==> src/rtl/fib_pkg.sv <==
// fib_pkg: shared types and default widths for the Fibonacci engine.
//   fib_state_t   : controller states (IDLE, CALC, DONE)
//   FIB_DATA_W_DEF: default result/term width
//   FIB_IDX_W_DEF : default index/counter width
package fib_pkg;

  typedef enum logic [1:0] {
    IDLE,
    CALC,
    DONE
  } fib_state_t;

  localparam int unsigned FIB_DATA_W_DEF = 16;
  localparam int unsigned FIB_IDX_W_DEF  = 8;

endpackage

==> src/rtl/fib_step.sv <==
// fib_step: one Fibonacci step, sum = a + b at DATA_W+1 bits.
// Ports:
//   i_a, i_b : previous two terms
//   o_sum    : low DATA_W bits of a + b
//   o_carry  : carry-out; set when the sum does not fit in DATA_W
module fib_step #(
  parameter int unsigned DATA_W = 16
) (
  input  logic [DATA_W-1:0] i_a,
  input  logic [DATA_W-1:0] i_b,
  output logic [DATA_W-1:0] o_sum,
  output logic              o_carry
);

  assign {o_carry, o_sum} = {1'b0, i_a} + {1'b0, i_b};

endmodule

==> src/rtl/fib_seq_engine.sv <==
// fib_seq_engine: sequential Fibonacci engine returning F(n_in).
// Optional macro: FIB_STREAM_EN adds the per-term stream (term/term_valid).
// Ports:
//   clk        : rising-edge clock
//   reset_n    : asynchronous active-low reset
//   start      : request pulse, accepted only in IDLE with abort low
//   abort      : cancels an in-flight computation (CALC only)
//   n_in       : requested index, latched on the accept edge
//   dout       : F(n), or all-ones on overflow; held until next completion
//   done       : one-cycle completion strobe
//   busy       : high while not IDLE
//   ovf        : result overflowed DATA_W; held with dout
//   term       : (FIB_STREAM_EN) most recent computed term
//   term_valid : (FIB_STREAM_EN) one-cycle strobe qualifying term
module fib_seq_engine
  import fib_pkg::*;
#(
  parameter int unsigned DATA_W = FIB_DATA_W_DEF,
  parameter int unsigned IDX_W  = FIB_IDX_W_DEF
) (
  input  logic              clk,
  input  logic              reset_n,
  input  logic              start,
  input  logic              abort,
  input  logic [IDX_W-1:0]  n_in,
  output logic [DATA_W-1:0] dout,
  output logic              done,
  output logic              busy,
  output logic              ovf
`ifdef FIB_STREAM_EN
  ,
  output logic [DATA_W-1:0] term,
  output logic              term_valid
`endif
);

  fib_state_t r_state, w_state_nxt;

  logic [DATA_W-1:0] r_a, r_b, r_dout;
  logic [IDX_W-1:0]  r_cnt, r_n;
  logic              r_ovf;
  logic [DATA_W-1:0] w_sum;
  logic              w_carry;
  logic [IDX_W-1:0]  w_cnt_inc;
  logic              w_accept, w_small, w_last;

  fib_step #(.DATA_W(DATA_W)) u_step (
    .i_a     (r_a),
    .i_b     (r_b),
    .o_sum   (w_sum),
    .o_carry (w_carry)
  );

  assign w_accept  = start && !abort;
  assign w_small   = (n_in[IDX_W-1:1] == '0);  // n_in <= 1
  assign w_cnt_inc = r_cnt + IDX_W'(1);
  assign w_last    = (w_cnt_inc == r_n);

  // State register
  always_ff @(posedge clk or negedge reset_n) begin
    if (!reset_n) r_state <= IDLE;
    else          r_state <= w_state_nxt;
  end

  // Next-state logic
  always_comb begin
    w_state_nxt = r_state;
    case (r_state)
      IDLE: if (w_accept) w_state_nxt = w_small ? DONE : CALC;
      CALC: begin
        if (abort)                  w_state_nxt = IDLE;
        else if (w_carry || w_last) w_state_nxt = DONE;
      end
      DONE:    w_state_nxt = IDLE;
      default: w_state_nxt = IDLE;
    endcase
  end

  // State-decoded outputs
  always_comb begin
    done = (r_state == DONE);
    busy = (r_state != IDLE);
  end

  // Datapath: terms, counter, held result
`ifdef FIB_STREAM_EN
  logic [DATA_W-1:0] r_term;
  logic              r_term_valid;
`endif

  always_ff @(posedge clk or negedge reset_n) begin
    if (!reset_n) begin
      r_a    <= '0;
      r_b    <= '0;
      r_cnt  <= '0;
      r_n    <= '0;
      r_dout <= '0;
      r_ovf  <= 1'b0;
`ifdef FIB_STREAM_EN
      r_term       <= '0;
      r_term_valid <= 1'b0;
`endif
    end else begin
`ifdef FIB_STREAM_EN
      r_term_valid <= 1'b0;
`endif
      case (r_state)
        IDLE: if (w_accept) begin
          r_n <= n_in;
          if (w_small) begin
            r_dout <= {{(DATA_W-1){1'b0}}, n_in[0]};
            r_ovf  <= 1'b0;
`ifdef FIB_STREAM_EN
            r_term       <= {{(DATA_W-1){1'b0}}, n_in[0]};
            r_term_valid <= 1'b1;
`endif
          end else begin
            r_a   <= '0;
            r_b   <= DATA_W'(1);
            r_cnt <= IDX_W'(1);
          end
        end
        CALC: if (!abort) begin
          if (w_carry) begin
            r_dout <= '1;
            r_ovf  <= 1'b1;
          end else begin
            r_a   <= r_b;
            r_b   <= w_sum;
            r_cnt <= w_cnt_inc;
`ifdef FIB_STREAM_EN
            r_term       <= w_sum;
            r_term_valid <= 1'b1;
`endif
            if (w_last) begin
              r_dout <= w_sum;
              r_ovf  <= 1'b0;
            end
          end
        end
        default: ;
      endcase
    end
  end

  assign dout = r_dout;
  assign ovf  = r_ovf;
`ifdef FIB_STREAM_EN
  assign term       = r_term;
  assign term_valid = r_term_valid;
`endif

endmodule

==> config.mk <==
export PLATFORM = asap7
export DESIGN_NAME = fib_seq_engine
export DESIGN_NICKNAME = d
export VERILOG_FILES = /design/src/rtl/fib_pkg.sv /design/src/rtl/fib_step.sv /design/src/rtl/fib_seq_engine.sv
export SDC_FILE = /design/constraint.sdc
export NUM_CORES = 1
export LEC_CHECK = 0
export ABC_AREA = 1
export BUFFER_PORTS_ARGS = -buffer_cell BUFx3_ASAP7_75t_R
export CORE_ASPECT_RATIO = 0.9
export CORE_MARGIN = 1.2
export CORE_UTILIZATION = 60
export CORNER = TC
export DETAILED_ROUTE_END_ITERATION = 8
export MAX_ROUTING_LAYER = M5
export PLACE_DENSITY = 0.8
export SKIP_LAST_GASP = 1
export SYNTH_ARGS = -nofsm -noshare
export SYNTH_HDL_FRONTEND = slang
export SYNTH_SLANG_ARGS = --single-unit
==> constraint.sdc <==
# times in ps, capacitances in fF
create_clock -name clk -period 490 [get_ports clk]
set_clock_uncertainty 20 [all_clocks]
set_input_delay 49 -clock clk [delete_from_list [all_inputs] [get_ports clk]]
set_output_delay 49 -clock clk [all_outputs]
set_load 5 [all_outputs]
Yosys cells after proc, flatten, opt, wreduce, memory -nomap -nowiden
Cells that the tools add are included.
{"block": "op_classes", "addsub": 2, "n_eq_ne": 10, "muxes": 32, "reduce_logical": 11}
{"op": "2-to-1 mux 16 bit", "n": 13}
{"op": "one-hot mux 16 bit (2 select lines)", "n": 3}
{"op": "2-to-1 mux 8 bit", "n": 4}
{"op": "adder 16 x 16 -> 17 bit", "n": 1}
{"op": "one-hot mux 8 bit (2 select lines)", "n": 1}
{"op": "inequality test 2 bit, second input constant", "n": 5}
{"op": "AND reduction 5 bit", "n": 2}
{"op": "adder 8 x 1 -> 8 bit, second input constant", "n": 1}
{"op": "equality test 8 bit", "n": 1}
{"op": "2-to-1 mux 2 bit", "n": 4}
{"op": "zero test 7 bit", "n": 1}
{"op": "inequality test 3 bit, second input constant", "n": 2}
{"op": "2-to-1 mux 1 bit", "n": 5}
{"op": "one-hot mux 2 bit (2 select lines)", "n": 1}
{"op": "AND reduction 2 bit", "n": 2}
{"op": "nonzero test 2 bit", "n": 2}
{"op": "equality test 2 x 1 -> 1 bit, second input constant", "n": 1}
{"op": "equality test 2 bit, second input constant", "n": 1}
{"op": "zero test 2 bit", "n": 1}
{"op": "one-hot mux 1 bit (2 select lines)", "n": 1}
{"op": "logical AND 1 bit", "n": 1}
{"op": "zero test 1 bit", "n": 1}
{"op": "logical OR 1 bit", "n": 1}
{"block": "word_totals", "ff_bits": 67}

Longest topological paths before layout
Gate-level depths: netlist of run 1.
{"block": "logic_depth", "word_depth": 6, "ltp_mapped": 14}

Hierarchy
A second synthesis of run 1 with hierarchy kept.
{"block": "unflattened", "cells_unflattened": 564, "area_unflattened_um2": 74.358}
{"module": "fib_seq_engine", "instances": 1, "cells_each": 363, "area_per_inst_um2": 52.823, "seq_area_each_um2": 25.398}
{"module": "fib_step", "instances": 1, "cells_each": 201, "area_per_inst_um2": 21.535, "seq_area_each_um2": 0.000}

Worst setup path after synthesis of run 1
Ideal clock, no wire load.
{"block": "synth_path", "path_type": "flip-flop to flip-flop", "startpoint": "reg r_state[0]", "endpoint": "reg r_cnt[7]", "setup_time_ps": 18.8, "t_arrival_ps": 353.7, "t_required_ps": 451.2, "slack_ps": 97.5, "path_stages_with_launch": 11, "path_buffers": 2, "period_less_slack_ps": 392.5, "cell_sequence": "DFFASRHQNx1 AND2x2 INVx1 NOR2x1 AO21x1 INVx1 AOI21x1 NAND2x1 BUFx3 BUFx3 OA21x2"}
{"block": "synth_between", "elab_chain_cells": 3}
{"item": "start: declaration", "line": "fib_seq_engine.sv:37", "text": "fib_state_t r_state, w_state_nxt;"}
{"item": "start signal: assignment", "line": "fib_seq_engine.sv:62", "text": "else r_state <= w_state_nxt;"}
{"item": "equality test 2 x 1 -> 1 bit or zero test 2 bit (tied branches)", "line": "fib_seq_engine.sv:107", "text": "case (r_state)"}
{"item": "inequality test 2 bit (no line) or nonzero test 2 bit (tied branches)"}
{"item": "AND reduction 5 bit (no line)"}
{"item": "end signal: assignment", "line": "fib_seq_engine.sv:130", "text": "r_cnt <= w_cnt_inc;"}
{"item": "end: declaration", "line": "fib_seq_engine.sv:40", "text": "logic [IDX_W-1:0] r_cnt, r_n;"}
Several ways; a longest one is shown, not always the timed one.
A chain may end at the register's enable or synchronous reset.

Worst setup path in the final report of run 1
{"block": "layout_path", "startpoint": "reg r_b[0]", "endpoint": "reg r_a[14]"}
{"block": "layout_between", "elab_chain_cells": 3}
{"item": "start: declaration", "line": "fib_seq_engine.sv:39", "text": "logic [DATA_W-1:0] r_a, r_b, r_dout;"}
{"item": "start signal: assignment", "line": "fib_seq_engine.sv:129", "text": "r_b <= w_sum;"}
{"item": "adder 16 x 16 -> 17 bit", "line": "fib_step.sv:15", "text": "assign {o_carry, o_sum} = {1'b0, i_a} + {1'b0, i_b};"}
{"item": "inequality test 2 bit (no line)"}
{"item": "AND reduction 5 bit (no line)"}
{"item": "end signal: assignment", "line": "fib_seq_engine.sv:128", "text": "r_a <= r_b;"}
{"item": "end: declaration", "line": "fib_seq_engine.sv:39"}
No other way between the ends.

==> summary.md, run 1 <==
| Metric | Value |
|---|---|
| Run status | complete, but fails checks |
| Failing checks | hold timing |
| Vias in the first global route | 4,597 |
| Port Buffers | 30 |
| Via density | 6.49 |
| Reg clk slew, reported paths | 24 ps |
| Max Clk Rate | approximately 2.3 GHz |
| Final setup vio count | 0 |
| Die ar. | 182 sq um |
| Worst setup EP type | flip-flop |
| Yosys cell types | 31 |
| Gr ovfl total | 0 |
| Starting density of the core | 0.619 |
| Die Height | ~13 um |
| Final wirelength | 1.33 mm |
| Grt M4 use | 0.0292 |
| H-tree levels | 3 |
| Initial detailed-routing violation count | 101 |
| Worst EP required | 518 ps |
| Post-synth top area share | 0.344 |
| Area added between synthesis and finish | 13.0% |
| Netlist Area Pre-Place | 73.8 sq um |
| Post-DP HPWL | just under 1 mm |
| CP Launch Type | flip-flop |
| Max Root-Sink Buffers | 2 |
| CTS sink cnt | 67 |
| Post-CTS Hold Buffers | 20 |
| DR DRC count | 0 |
| Commonest cells post-synth | 108 x NAND2x1, 70 x INVx1, 67 x DFFASRHQNx1, 58 x NOR2x1, 56 x OAI21x1 |
| Final Hold Vio Count | 2 |
| M3 Resource Use GR | 0.178 |
| Clock root cell | BUFx4 |
| Min Hold Slack | -7.97 ps |
| Syn Inst Count | roughly 570 |
| Routability cong. | 0.670 |
| Synth Warn # | 1 |
| DIE WIDTH | 14.1 um |
| Slew margin rel. | 0.194 |
| Clock latency on the worst-skew pair | 67 ps |
| Max-cap violation count | 0 |
| Routed Antenna Nets | 0 |
| Main synth FF type | DFFASRHQNx1 |
| First-pass GRT wire length | 2.24 mm |
| Min Clock Period, post-route | 444 ps |
| Crit path kind | reg -> reg |
| FFs w/ async S/R, synth | 1.00 |
| Cts bufs inserted | 9 |
| RSZ-0062 raised after global routing | no |
| TritonCTS clock tree | built |
| First drt pass iteration count | 4 |
| Post-cts gate resize count | 0 |
| M2 Use GR | 0.240 |
| Fraction of layout cells with a size suffix above 1 | 0.280 |
| Slew @ Worst Pin | approximately 260 ps |
| Slew Limit Fails | 0 |
| Setup tns final | 0 ps |
| Vias | between 4,000 and 5,000 |
| Rows | 38 |
| Synth area leaders | DFFASRHQNx1 34%, NAND2x1 13%, OAI21x1 8.9% |
| Syn Area/Cell | 0.129 sq um |
| Total GRT Usage | 0.125 |
| Seq/Total Area, Yosys | 0.344 |
| Reg2Reg Depth | 11 |
| Hold Path Class | in -> async |
| Ratio of final minimum period to clock period | 0.907 |
| Critical path fanouts, max | 78 |
| Worst endpoint data arrival time | between 400 and 500 ps |
| Cell taking the most area after synthesis | DFFASRHQNx1 |
| IO Pins | 31 |
| Routed len/inst | 1.73 um |
| Most frequent cell after synthesis | NAND2x1 |
| Final layout net count | 700 |
| Gr busiest metal | M2 |
| Largest net degree at the start of global routing | 79 |
| Postcts setup bufs | 0 |
| Core area | 119 sq um |
| FF+latch count, synth | 67 |
| Diodes inserted | 0 |
## critical path: stages, from the launching register on
cell         delay, ps
DFFASRHQNx1         75
NOR2x1              32
FAx1                37
NOR2x1              26
OAI21x1             25
OAI21x1             21
AND2x2              26
OAI21x1             16
NAND2x1             13
BUFx6f              48
NAND2x1             31
OA21x2              26
## through the flow
stage	setup slack, ps	instance area (sq um)	hold slack, ps	util	cells
2_1_floorplan	97.5	76.7	7.84	-	640
3_3_place_gp	72.6	80.1	41.5	0.672	732
3_5_place_dp	68.5	80.1	41.9	0.672	732
4_1_cts	64.3	83.4	11.9	0.700	768
5_1_grt	33.4	83.4	9.38	0.700	768
6_report	45.7	83.4	-7.97	0.700	768
## routing by layer
layer	part of all wire	wire (um)
M7	0	0
M6	0	0
M5	0.026	35
M4	0.11	143
M3	0.46	615
M2	0.40	536
## state kept, by name (all words and copies together) (netlist names)
name	flops
r_cnt	8
ovf	1
r_n	8
r_state	2
r_b	16
dout	16
r_a	16
## cells by family after synthesis
kind of cell | Yosys count | synth area share
adders and majority gates | 2 | 0.00454
AOI/OAI and AO/OA | 138 | 0.204
DFF | 67 | 0.344
buffers and inverters | 95 | 0.0745
other | 1 | 0.000593
and+or+nand+nor | 245 | 0.315
xor gates and xnor gates | 26 | 0.0569
## cell usage in the layout, fill, tap and decap left out, drive strengths merged
| cell | synthesis | routed |
|---|---|---|
| AND2 | 24 | 24 |
| AND3 | 12 | 12 |
| AO21 | 15 | 15 |
| AOI21 | 24 | 24 |
| BUF | 23 | 71 |
| DFFASRHQN | 67 | 67 |
| FA | 1 | 1 |
| INV | 72 | 76 |
| MAJ | 1 | 1 |
| NAND2 | 121 | 121 |
| NAND3 | 5 | 5 |
| NOR2 | 62 | 62 |
| NOR3 | 4 | 4 |
| OA21 | 42 | 42 |
| OAI21 | 56 | 56 |
| OAI22 | 1 | 1 |
| OR2 | 8 | 8 |
| OR3 | 7 | 7 |
| OR4 | 2 | 2 |
| TIEHI | 1 | 67 |
| XNOR2 | 9 | 9 |
| XOR2 | 17 | 17 |
## final cells by class
type                    instances  area (sq um)
inverters                      72          3.19
clock buffers                  12          1.50
tie cells                      67          2.93
flip-flops and latches         67          25.4
fillers                       645          35.7
well taps                      76          2.22
repair buffers                 59          4.93
clock inverters                 4         0.365
multi-input cells             411          42.9
## path summary, 6_finish.rpt
path,from,to,slack (ps)
setup reg to reg,r_b[0],r_a[14],46
hold / removal,reset_n,r_n[2],-8
min in group clk,n_in[5],r_n[5],15
setup / recovery,r_b[0],r_a[14],46
hold reg to reg,r_b[1],r_b[1],52
max in group asynchronous,reset_n,dout[13],382
Power of run 1 is not shown: default switching activity piles up to over one toggle a cycle in this logic, so the estimate is an artifact.
==> run 2, diff against run 1 <==
CORE_MARGIN = 1   (was 1.2)
RECOVER_POWER = 25   (was not set)
==> run 2 against run 1 <==
  * The run now ends clean
  * First-iteration DRC count up 6.9%
  * Sequential share of layout area about the same
  * Critical endpoint is now r_b[9]
  * Setup slack better by 17 ps
  * Global-route usage rose by 0.44 points
  * Non-clock buffer count is 1 lower
  * Flip-flop and latch count unchanged
  * Largest cell class unchanged
  * Worst hold slack improved by 14 ps
  * Critical path depth down 4
  * Count of clock-buffer cells in the layout unchanged
  * Via count rose by 1.3%
  * Fmax rose by 4.1%
==> summary.md, run 2 (synthesized netlist as in run 1, its figures left out) <==
| Metric | Value |
|---|---|
| Run status | complete, no violations |
| Gr ovfl total | 0 |
| Area added between synthesis and finish | 12.9% |
| Core area | 119 sq um |
| Final non-filler cell total | 767 |
| Critical path fanouts, max | 54 |
| Final layout net count | 699 |
| Min Hold Slack | 5.76 ps |
| Vias in the first global route | 4,642 |
| Min Clock Period, post-route | about 430 ps |
| Rows | 38 |
| Routability cong. | 0.644 |
| Max Clk Rate | approximately 2.3 GHz |
| Max Root-Sink Buffers | 2 |
| Slew Limit Fails | 0 |
| IO Pins | 31 |
| Clock latency on the worst-skew pair | 64 ps |
| Largest net degree at the start of global routing | 68 |
| Worst EP required | 517 ps |
| Routed len/inst | 1.71 um |
| Hold Path Class | in -> reg |
| Reg clk slew, reported paths | 23 ps |
| Diodes inserted | 0 |
| Slew margin rel. | 0.0700 |
| Total GRT Usage | 0.130 |
| Port Buffers | 30 |
| Worst setup EP type | flip-flop |
| Most frequent cells in the layout | 108 x NAND2x1, 70 x INVx1, 67 x DFFASRHQNx1, 67 x TIEHIx1, 58 x NOR2x1 |
| Postcts setup bufs | 0 |
| Clock root cell | BUFx4 |
| Vias | 5,047 |
| DIE WIDTH | about 14 um |
| H-tree levels | 3 |
| Commonest non-fill, non-tap cell in the layout | NAND2x1 |
| First-pass GRT wire length | around 2.2 mm |
| Via density | 6.58 |
| Starting density of the core | 0.619 |
| Setup tns final | 0 ps |
| CP Launch Type | flip-flop |
| RSZ-0062 raised after global routing | no |
| CTS sink cnt | 67 |
| Worst endpoint data arrival time | 454 ps |
| DR DRC count | 0 |
| Post-DP HPWL | roughly 1000 um |
| Fill count | between 600 and 700 |
| Max-cap violation count | 0 |
| Die Height | 12.5 um |
| Final wirelength | 1.31 mm |
| Cts bufs inserted | 9 |
| Final setup vio count | 0 |
| Final Hold Vio Count | 0 |
| Dpl cells | 732 |
| Ratio of final minimum period to clock period | 0.871 |
| Crit path kind | reg -> reg |
| Routed Antenna Nets | 0 |
| Slew @ Worst Pin | 298 ps |
| First drt pass iteration count | 4 |
| Die ar. | around 170 sq um |
| Initial detailed-routing violation count | 108 |
| TritonCTS clock tree | built |
| Fraction of layout cells with a size suffix above 1 | 0.279 |
-- run 2: changes by cell type in the layout (fill, tap and decap cells not counted), sizes merged --
| cell | before | now |
|---|---|---|
| BUF | 71 | 70 |
-- run 2: critical path, stage by stage, from the launching register on --
cell	delay (ps)
DFFASRHQNx1	104
INVx1	43
NOR2x1	31
BUFx3	49
OAI21x1	26
NAND2x1	22
BUFx6f	45
OA21x2	41
-- run 2: cell type report --
type | count | area, sq um | share of cell area
clock buffers | 12 | 1.53 | 0.0184
clock inverters | 4 | 0.350 | 0.00420
inverters | 72 | 3.19 | 0.0383
multi-input cells | 411 | 42.9 | 0.514
flip-flops and latches | 67 | 25.4 | 0.305
well taps | 76 | 2.22 | 0.0266
tie cells | 67 | 2.93 | 0.0352
repair buffers | 58 | 4.84 | 0.0581
-- run 2: final timing paths --
kind | startpoint | end | slack [ps] | cells after the start
max | r_state[1] | r_b[9] | 63 | 7
min | abort | r_state[0] | 6 | 4
max reg2reg | r_state[1] | r_b[9] | 63 | 7
min reg2reg | r_b[1] | r_b[1] | 51 | 2
max in group asynchronous | reset_n | r_cnt[1] | 353 | 2
min in group asynchronous | reset_n | r_a[8] | 40 | 2
-- run 2: per-stage QoR --
| stage | cell area, sq um | setup slack [ps] | util |
|---|---|---|---|
| 2_1_floorplan | 76.7 | 97.5 | - |
| 3_3_place_gp | 80.1 | 77.5 | 0.672 |
| 3_5_place_dp | 80.1 | 72.0 | 0.672 |
| 4_1_cts | 83.2 | 71.4 | 0.698 |
| 5_1_grt | 83.3 | 49.4 | 0.699 |
| 6_report | 83.3 | 63.0 | 0.699 |
-- run 2: what timing repair did --
item                                   4_1_cts  5_1_grt
endpoints found under the hold margin       13        2
gates resized for setup                      0        0
hold buffers                                17        2
-- run 2: routing by layer --
metal	track usage	wire [um]	share of wire	vias to the layer above
M7	-	0	0	-
M6	-	0	0	0
M5	0.0250	35	0.027	0
M4	0.0234	109	0.083	32
M3	0.193	620	0.47	261
M2	0.245	543	0.42	2801
M1	-	-	-	1953
Power of run 2 is left out for the same reason.
==> run 3, diff against run 2 <==
PLACE_DENSITY = 0.81   (was 0.8)
==> run 3 against run 2 <==
  * Critical path depth grew 4
  * Die area is the same
  * Routed wire length shrank 1.7%
  * Global-route usage shrank 0.056 points
  * Flip-flop and latch count is the same
  * Fmax shrank 1.7%
  * Critical path type unchanged
  * Critical endpoint is now r_a[14]
  * Largest cell class unchanged
==> summary.md, run 3 (synthesized netlist as in run 1, its figures left out) <==
| Metric | Value |
|---|---|
| Cts bufs inserted | 9 |
| CP Launch Type | flip-flop |
| Max Root-Sink Buffers | 2 |
| Fraction of layout cells with a size suffix above 1 | 0.281 |
| RSZ-0062 raised after global routing | no |
| Post-CTS Hold Buffers | 19 |
| Setup tns final | 0 ps |
| Die ar. | 171 sq um |
| Vias in the first global route | 4,628 |
| Port Buffers | 30 |
| Reg clk slew, reported paths | ~23 ps |
| Final wirelength | 1.29 mm |
| M2 WL | 518 um |
| Max layer used | M5 |
| Routability cong. | 0.635 |
| Reg2Reg Depth | 11 |
| Commonest non-fill, non-tap cell in the layout | NAND2x1 |
| Register Area | between 20 and 30 sq um |
| First drt pass iteration count | 3 |
| Postcts setup bufs | 0 |
| Dpl cell area | 80.2 sq um |
| Core area | between 100 and 150 sq um |
| Worst Hold Path EP | r_state[0] |
| Routed len/inst | 1.67 um |
| FF-to-FF setup slack | between 50 and 60 ps |
| M4 wire length | 126 um |
| CTS sink cnt | 67 |
| TritonCTS clock tree | built |
| Largest net degree at the start of global routing | 68 |
| Final setup vio count | 0 |
| Reg2reg end | r_a[14] |
| Max-cap violation count | 0 |
| Critical path fanouts, max | 58 |
| Routed M3 length | between 600 and 700 um |
| Most frequent cells in the layout | 108 x NAND2x1, 70 x INVx1, 67 x DFFASRHQNx1, 67 x TIEHIx1, 58 x NOR2x1 |
| Fill count | about 650 |
| Diodes inserted | 0 |
| Fin util | 0.700 |
| Max Clk Rate | 2.30 GHz |
| Gr ovfl total | 0 |
| Area added between synthesis and finish | 12.9% |
| Final layout net count | 701 |
| Final Instance Area | 83.3 sq um |
| Hold Crit Depth | 4 |
| Crit path kind | reg -> reg |
| Slew margin rel. | 0.0403 |
| Hold wc startpoint | abort |
| Clock latency on the worst-skew pair | 65 ps |
| Min Clock Period, post-route | 434 ps |
| Clock root cell | BUFx4 |
| Vias | 4,966 |
| Worst endpoint data arrival time | 461 ps |
| Total GRT Usage | 0.129 |
| DR DRC count | 0 |
| Worst EP required | just over 500 ps |
| Hold Path Class | in -> reg |
| Worst setup EP type | flip-flop |
| First-pass GRT wire length | 2.17 mm |
| Ratio of final minimum period to clock period | 0.886 |
| H-tree levels | 3 |
| Post-DP HPWL | roughly 960 um |
| Final Hold Vio Count | 0 |
| Routed Antenna Nets | 0 |
| Starting density of the core | 0.619 |
| Slew @ Worst Pin | between 300 and 400 ps |
| Rows | 38 |
| Via density | 6.46 |
| Area of the multi-input gates | approximately 43 sq um |
| Initial detailed-routing violation count | 122 |
| Run status | complete, no violations |
| Die Height | between 10 and 15 um |
| DIE WIDTH | 13.7 um |
| Crit path launch | r_b[0] |
| Post-cts gate resize count | 0 |
| Slew Limit Fails | 0 |
| FF-to-FF Start | r_b[0] |
| IO Pins | 31 |
-- run 3: cell count changes in the layout (fill, tap and decap cells not counted) --
| cell | before | now |
|---|---|---|
| INVx3 | 1 | 3 |
| BUFx8 | 0 | 1 |
| INVx5 | 0 | 1 |
| BUFx10 | 3 | 1 |
| INVx4 | 4 | 2 |
| BUFx3 | 37 | 39 |
-- run 3: layout make-up --
class / instances / share of cell area
timing repair buffer: 60 / 0.0602
clock inverter: 5 / 0.00507
clock buffer: 11 / 0.0156
sequential: 67 / 0.305
tie: 67 / 0.0352
multi-input combinational: 411 / 0.514
tap: 76 / 0.0266
inverter: 72 / 0.0383
-- run 3: per-stage QoR --
stage | std cells | worst slack, ps | hold slack [ps]
after floorplan | 640 | 97.5 | 7.84
after global placement | 734 | 81.6 | 41.6
after detailed placement | 734 | 74.6 | 42.2
after CTS | 769 | 71.4 | 1.06
after global routing | 769 | 36.0 | 0.619
final | 769 | 55.8 | 4.02
-- run 3: worst max-delay path by stage --
| stage | to | slack, ps | cells after the start |
|---|---|---|---|
| floorplan | r_cnt[7] | 97 | 10 |
| global placement | dout[10] | 82 | 10 |
| detailed placement | dout[10] | 75 | 11 |
| CTS | r_a[14] | 71 | 11 |
| global route | r_a[14] | 36 | 11 |
| finish | r_a[14] | 56 | 11 |
-- run 3: per-layer routing --
metal	global-route usage	vias to the layer above
M1	-	1955
M2	0.233	2746
M3	0.195	243
M4	0.0327	22
M5	0.0230	0
M6	-	0
M7	-	-
-- run 3: worst max-delay path: stages, from the launching register on --
cell	delay [ps]
DFFASRHQNx1	73
NOR2x1	33
FAx1	36
NOR2x1	25
OAI21x1	26
OAI21x1	23
AND2x2	27
OAI21x1	16
NAND2x1	16
BUFx6f	39
NAND2x1	30
OA21x2	25
Power of run 3 is left out for the same reason.
